File: src/rtl/ad9826_spi.sv
// AD9826 3-wire serial port master: 16-bit frames, MSB first, sload framing.
// Define AD9826_SPI_READBACK_EN to enable read frames (pad turnaround + rdata capture).
module ad9826_spi #(
    parameter int CLK_DIV = 4
) (
    input  logic       clk,
    input  logic       rst_n,
    input  logic       start,
    input  logic       rw,
    input  logic [2:0] addr,
    input  logic [8:0] wdata,
    output logic       busy,
    output logic       done,
    output logic [8:0] rdata,
    output logic       ad_sload,
    output logic       ad_sclk,
    output logic       ad_sdata_o,
    output logic       ad_sdata_oe,
    input  logic       ad_sdata_i
);

`ifdef AD9826_SPI_READBACK_EN
    localparam bit READBACK = 1'b1;
`else
    localparam bit READBACK = 1'b0;
`endif

    localparam logic [7:0] CNT_LAST = 8'(CLK_DIV - 1);

    typedef enum logic [2:0] {
        S_IDLE,
        S_SETUP,
        S_SHIFT,
        S_HOLD,
        S_DONE
    } state_t;

    state_t      state_q, state_d;
    logic [7:0]  cnt_q, cnt_d;
    logic [3:0]  bit_q, bit_d;
    logic        phase_q, phase_d;   // 0 = sclk low phase, 1 = high phase
    logic [15:0] sh_q, sh_d;
    logic        rd_q, rd_d;
    logic        oe_q, oe_d;
    logic [8:0]  rsh_q, rsh_d;
    logic [8:0]  rdata_q, rdata_d;

    logic cnt_end;
    logic rw_eff;
    logic in_frame;

    assign cnt_end  = (cnt_q == CNT_LAST);
    assign rw_eff   = READBACK & rw;
    assign in_frame = (state_q == S_SETUP) || (state_q == S_SHIFT) || (state_q == S_HOLD);

    always_ff @(posedge clk) begin
        if (!rst_n) begin
            state_q <= S_IDLE;
            cnt_q   <= '0;
            bit_q   <= '0;
            phase_q <= 1'b0;
            sh_q    <= '0;
            rd_q    <= 1'b0;
            oe_q    <= 1'b1;
            rsh_q   <= '0;
            rdata_q <= '0;
        end else begin
            state_q <= state_d;
            cnt_q   <= cnt_d;
            bit_q   <= bit_d;
            phase_q <= phase_d;
            sh_q    <= sh_d;
            rd_q    <= rd_d;
            oe_q    <= oe_d;
            rsh_q   <= rsh_d;
            rdata_q <= rdata_d;
        end
    end

    always_comb begin
        state_d = state_q;
        cnt_d   = cnt_q;
        bit_d   = bit_q;
        phase_d = phase_q;
        sh_d    = sh_q;
        rd_d    = rd_q;
        oe_d    = oe_q;
        rsh_d   = rsh_q;
        rdata_d = rdata_q;

        unique case (state_q)
            S_IDLE: begin
                if (start) begin
                    sh_d    = {rw_eff, addr, 3'b000, (rw_eff ? 9'h000 : wdata)};
                    rd_d    = rw_eff;
                    cnt_d   = '0;
                    bit_d   = '0;
                    phase_d = 1'b0;
                    rsh_d   = '0;
                    oe_d    = 1'b1;
                    state_d = S_SETUP;
                end
            end
            S_SETUP: begin
                cnt_d = cnt_q + 8'd1;
                if (cnt_end) begin
                    cnt_d   = '0;
                    phase_d = 1'b0;
                    bit_d   = '0;
                    state_d = S_SHIFT;
                end
            end
            S_SHIFT: begin
                cnt_d = cnt_q + 8'd1;
                if (cnt_end) begin
                    cnt_d = '0;
                    if (!phase_q) begin
                        // Rising sclk edge: capture readback bits from period 8 on.
                        phase_d = 1'b1;
                        if (READBACK && rd_q && (bit_q >= 4'd7))
                            rsh_d = {rsh_q[7:0], ad_sdata_i};
                    end else if (bit_q == 4'd15) begin
                        state_d = S_HOLD;
                    end else begin
                        // Falling edge: next bit goes out at the start of the low phase.
                        phase_d = 1'b0;
                        bit_d   = bit_q + 4'd1;
                        sh_d    = {sh_q[14:0], 1'b0};
                        if (rd_q && (bit_q == 4'd6))
                            oe_d = 1'b0;
                    end
                end
            end
            S_HOLD: begin
                cnt_d = cnt_q + 8'd1;
                if (cnt_end) begin
                    cnt_d   = '0;
                    oe_d    = 1'b1;
                    state_d = S_DONE;
                    if (rd_q)
                        rdata_d = rsh_q;
                end
            end
            S_DONE: begin
                state_d = S_IDLE;
            end
            default: begin
                state_d = S_IDLE;
            end
        endcase
    end

    assign busy        = (state_q != S_IDLE);
    assign done        = (state_q == S_DONE);
    assign ad_sload    = ~in_frame;
    assign ad_sclk     = (state_q == S_SHIFT) && phase_q;
    assign ad_sdata_o  = in_frame && sh_q[15];
    assign ad_sdata_oe = READBACK ? oe_q : 1'b1;
    assign rdata       = READBACK ? rdata_q : 9'h000;

endmodule

File: config.mk
export PLATFORM = asap7
export DESIGN_NAME = ad9826_spi
export DESIGN_NICKNAME = d
export VERILOG_FILES = /design/src/rtl/ad9826_spi.sv
export SDC_FILE = /design/constraint.sdc
export NUM_CORES = 1
export LEC_CHECK = 0
export BUFFER_PORTS_ARGS = -buffer_cell BUFx4_ASAP7_75t_R
export CAP_MARGIN = 20
export CORE_ASPECT_RATIO = 0.8
export CORE_MARGIN = 2
export CORE_UTILIZATION = 55
export CORNER = BC
export DETAILED_ROUTE_END_ITERATION = 8
export GPL_ROUTABILITY_DRIVEN = 0
export HOLD_SLACK_MARGIN = 2.0
export PLACE_DENSITY_LB_ADDON = 0.1
export SLEW_MARGIN = 20
export SYNTH_ARGS = -nofsm -noshare
export SYNTH_HDL_FRONTEND = slang
export SYNTH_SLANG_ARGS = --single-unit
File: constraint.sdc
# times in ps, capacitances in fF
create_clock -name clk -period 245 [get_ports clk]
set_input_delay 49 -clock clk [delete_from_list [all_inputs] [get_ports clk]]
set_output_delay 49 -clock clk [all_outputs]
set_load 0.5 [all_outputs]
Word-level counts from Yosys, hierarchy flattened

Index checks and enable logic that the tools add are counted.

Bits of input ports: 17
Register bits: 32
Logic and storage cells: 63
Output and inout port bits: 15

Bitwise logic cells: 1
Reductions and logical operators: 15
Equal/unequal tests: 13
Muxes and demuxes: 27
$add $sub $neg: 2

Operator list:

| cell                  | count |
|---|---|
| $mux W16              | 4 |
| $pmux W16 S2          | 1 |
| $mux W4               | 5 |
| $mux W3               | 6 |
| $mux W8               | 2 |
| $pmux W8 S2           | 1 |
| $ne A2 B2 Y1 const B  | 6 |
| $pmux W3 S4           | 1 |
| $pmux W4 S3           | 1 |
| $reduce_and A6 Y1     | 2 |
| $add A8 B1 Y8 const B | 1 |
| $eq A8 B2 Y1 const B  | 1 |
| $eq A3 B2 Y1 const B  | 2 |
| $reduce_bool A3 Y1    | 2 |
| $mux W1               | 5 |
| $reduce_and A5 Y1     | 1 |
| $add A4 B1 Y4 const B | 1 |
| $eq A4 B4 Y1 const B  | 1 |
| $reduce_and A4 Y1     | 1 |
| $reduce_bool A2 Y1    | 2 |
| $eq A3 B1 Y1 const B  | 1 |
| $eq A3 B3 Y1 const B  | 1 |
| $logic_not A3 Y1      | 1 |
| $pmux W1 S3           | 1 |
| 6 further kinds       | 8 |

Depth between registers and ports, before layout

Depth in word-level cells: 5
Gate-level depth with buffers: 7
Gate-level depth less buffers: 6

Worst setup path after synthesis

No wires, ideal clock.

Path kind: register to register
Start point: register cnt_q[4]
End point: register sh_q[7]
Data required time: 232.0 ps
Cell stages (with the launch flop): 7
Slack: 54.8 ps
Data arrival time: 177.2 ps
Cells stage by stage: DFFHQNx1 -> AND5x2 -> AND4x2 -> OA21x2 -> BUFx6f -> OA211x2 -> AOI211x1

Cells in the longest elaborated chain, start to end: 3

RTL lines:

| item                               | RTL line | source |
|---|---|---|
| start: declaration                 | 39       | `logic [7:0] cnt_q, cnt_d;` |
| start signal: assignment           | 69       | `cnt_q <= cnt_d;` |
| $eq A8 B2 Y1                       | 52       | `assign cnt_end = (cnt_q == CNT_LAST);` |
| $ne A2 B2 Y1 (no source line)      | -        |  |
| $reduce_and A5 Y1 (no source line) | -        |  |
| end signal: assignment             | 62       | `sh_q <= '0;` |
| end signal: assignment             | 72       | `sh_q <= sh_d;` |
| end: declaration                   | 42       | `logic [15:0] sh_q, sh_d;` |

No other way between the ends.
A chain may end at the register's enable or synchronous reset.

Final worst setup path

Start point: register state_q[0]
End point: output port ad_sdata_o

Cells in the longest elaborated chain, start to end: 4
Elaborated cells between the ends (all ways): 6

RTL lines:

| item                                         | RTL line | source |
|---|---|---|
| start: declaration                           | 38       | `state_t state_q, state_d;` |
| start signal: assignment                     | 68       | `state_q <= state_d;` |
| $eq A3 B1 Y1 or $eq A3 B2 Y1 (tied branches) | 54       | `assign in_frame = (state_q == S_SETUP) \|\| (state_q == S_SHIFT) \|\| (state_q == S_HOLD);` |
| $logic_or A1 B1 Y1                           | 54       |  |
| $logic_or A1 B1 Y1 (*)                       | 54       |  |
| $logic_and A1 B1 Y1 (*)                      | 157      | `assign ad_sdata_o = in_frame && sh_q[15];` |
| end: declaration                             | 17       | `output logic ad_sdata_o,` |

Every way passes the cells marked *; elsewhere a longest branch is shown, timed or not.

==> results by group <==
Outcome
  – Status: completed

CTS
  – Later-pin clock latency in the skew report: approximately 38 ps
  – Max H-tree Level: 2
  – CTS Hold Bufs: 0
  – Clock Tree Buf Depth: 2
  – CTS Buf Count: 5
  – CTS sink count: 32
  – CTS Root Cell: BUFx2
  – Clk slew on worst S/H paths: 25 ps
  – CTS tree: built

Yosys
  – Avg Synthesized Cell Area: 0.128 sq um
  – Flops & latches, synth: 32
  – Netlist Area Pre-Place: 27.0 sq um
  – Mapped Cells: about 210
  – Sequential fraction of the synthesis area: 0.346
  – Synth cell types: 30
  – YS warnings: 1

Floorplan
  – Initial Util: 0.585
  – FP Rows: 22
  – Die area: about 120 sq um
  – I/O Pins: 32
  – Core footprint: 46.2 sq um
  – Die X: roughly 12 um
  – Die height: approximately 10 um

Timing
  – Setup TNS: 0 ps
  – Final Slew Violations: 0
  – Fmax: between 4 and 5 GHz
  – Fin. Hold Viols: 0
  – Tcrit/Tclk final: 0.972
  – Crit path time final: around 240 ps
  – Setup-failing EPs final: 0
  – Worst Skew: 3.56 ps
  – RSZ-0062 raised after global routing: no
  – Normalized max-slew margin: 0.723
  – Worst Tran Pin Value: 88.7 ps

Run
  – Max Cap Viol: 0

Final layout
  – FF/Latch Area: 9.36 sq um
  – Area Overhead vs Synth: 13.0%
  – Core Util, Final: 0.661
  – Final-layout fill cell count: ~250
  – Commonest non-fill, non-tap cell in the layout: DFFHQNx1
  – Diode count: 0
  – Post-layout net count: around 250
  – Most frequent cells in the layout: 30 x DFFHQNx1, 19 x BUFx4, 17 x OA211x2
  – Ratio of cells with drive above 1 in the final layout: 0.349
  – Area of the multi-input gates: 15.0 sq um
  – Layout Cells excl Fill: approximately 280

Worst setup path
  – Worst setup path end: ad_sdata_o
  – CP max stage cell: DFFHQNx2
  – Setup slack, reg-to-reg: between 30 and 40 ps
  – Setup crit start: state_q[0]$_SDFFE_PN0P_
  – Worst R2R End: sh_q[8]$_SDFFE_PN0P_
  – Worst r2r path cells: 6
  – Critical-path cell list: NAND2x1 -> AND2x2 -> INVx3 -> NOR2x1 -> BUFx4
  – Worst setup EP type: output port
  – Worst Path Required: 196 ps
  – WP depth: 5
  – Arr. time, crit path: 189 ps
  – Crit path largest cell delay: 59 ps
  – RR Startpoint: state_q[1]$_SDFFE_PN0P_
  – Cell family with most CP delay: flip-flops
  – Critical Path Source Type: flip-flop
  – WP buf/inv: 2
  – Crit path max fanout: 9
  – CP Class: flip-flop to output port

Pwr
  – Pwr Density: between 15000 and 20000 nW/um^2
  – LEAKAGE: between 15 and 20 nW
  – Maximum vdd drop: 6.70 mV

Drt
  – Via count: approximately 1.9k
  – First-pass iteration count of the detailed router: 4
  – Final wirelength: ~480 um
  – Drt drc: 0
  – Antenna Nets Post-Route: 0
  – WL/cell: 1.74 um
  – DRT iter0 DRCs: 88
  – Vias/cell: approximately 6.9

Global routing
  – Global-route wire length before repair: just over 800 um
  – Grt ovf: 0
  – Pin count of the biggest net entering global routing: 28
  – Tot GR Track Use: 0.0488
  – Vias in the first global route: between 1.5k and 2k

Min path
  – Worst hold path class: input port to flip-flop

Placed design
  – Post-DP HPWL: approximately 360 um
  – PortBufs: 19
  – Placed Cells: 266
-- final cells by class --
cell class                      instances  share of cell area
Tap cell                               44              0.0420
Clock inverter                          1             0.00334
Timing Repair Buffer                   27              0.0884
Tie cell                               10              0.0143
Inverter                               16              0.0239
Multi-Input combinational cell        139               0.493
Clock buffer                            7              0.0287
Sequential cell                        32               0.307
-- synthesized netlist by cell type --
| cell | number | share of area |
|---|---|---|
| INVx3 | 1 | 0.0027 |
| AO22x1 | 2 | 0.0097 |
| NAND3x1 | 1 | 0.0059 |
| INVx1 | 15 | 0.024 |
| BUFx6f | 3 | 0.016 |
| AND4x2 | 1 | 0.0043 |
| TIELOx1 | 1 | 0.0016 |
| OR2x2 | 7 | 0.023 |
| AOI211x1 | 12 | 0.078 |
| NOR3x1 | 1 | 0.0059 |
| OA21x2 | 8 | 0.030 |
| OAI21x1 | 5 | 0.022 |
| AO32x1 | 1 | 0.0043 |
| TIEHIx1 | 1 | 0.0016 |
| AND5x1 | 3 | 0.013 |
| AND5x2 | 1 | 0.011 |
| NAND2x1 | 15 | 0.049 |
| AND3x1 | 13 | 0.042 |
| NOR2x1 | 7 | 0.023 |
| OR4x1 | 5 | 0.019 |
| AO221x1 | 1 | 0.0054 |
| AOI21x1 | 9 | 0.039 |
| BUFx2 | 19 | 0.051 |
| NAND2x2 | 1 | 0.0054 |
| AO21x1 | 6 | 0.019 |
| DFFHQNx1 | 32 | 0.35 |
| OA211x2 | 17 | 0.073 |
| OR3x1 | 13 | 0.042 |
| AND4x1 | 2 | 0.0076 |
| AND2x2 | 8 | 0.026 |
-- registers in the layout, indices dropped and copies added (netlist names) --
register / cells
sh_q: 16
cnt_q: 8
bit_q: 4
state_q: 3
phase_q: 1
-- metrics by stage --
stage | hold slack [ps] | cell area, sq um | total power, mW | worst slack [ps]
floorplan | 38.2 | 27.4 | 0.290 | 54.8
global placement | 39.4 | 29.3 | 0.302 | 45.8
detailed placement | 39.3 | 29.3 | 0.302 | 45.8
CTS | 34.3 | 30.3 | 0.462 | 1.79
global route | 33.4 | 30.5 | 0.473 | 0.00809
finish | 35.2 | 30.5 | 0.460 | 6.84
-- what timing repair did --
item | in CTS | in global routing
setup endpoints to repair | 0 | 2
setup buffers | 0 | 2
gates resized for setup | 0 | 2
-- routing by layer --
layer	wire length, um	GRT usage
M2	190	0.115
M3	213	0.0833
M4	54	0.0239
M5	22	0.0182
M6	0	0
M7	0	0
-- power breakdown --
group | leakage, nW | internal [mW] | switching, mW | total (mW)
Combinational | 12.1 | 0.0393 | 0.0395 | 0.0788
Sequential | 5.31 | 0.208 | 0.00852 | 0.217
Clock | 0.799 | 0.0902 | 0.0747 | 0.165
-- how the worst min path moves through the flow --
stage,depth (start not counted),end,from,slack (ps)
CTS,2,bit_q[0]$_SDFFE_PN0P_,rst_n,34
finish,2,bit_q[0]$_SDFFE_PN0P_,rst_n,35
detailed placement,1,sh_q[14]$_SDFFE_PN0P_,sh_q[14]$_SDFFE_PN0P_,39
global route,2,bit_q[0]$_SDFFE_PN0P_,rst_n,33
floorplan,1,sh_q[12]$_SDFFE_PN0P_,sh_q[12]$_SDFFE_PN0P_,38
global placement,1,sh_q[13]$_SDFFE_PN0P_,sh_q[13]$_SDFFE_PN0P_,39
-- cells by family (layout without fill, tap and decap cells) --
group / after synthesis / after routing / synth area share
compound gates: 61 / 61 / 0.281
buf+inv: 38 / 51 / 0.0945
flops: 32 / 32 / 0.346
other cells: 2 / 10 / 0.00324
simple gates: 78 / 78 / 0.276
(Power assumes the default switching activity.)
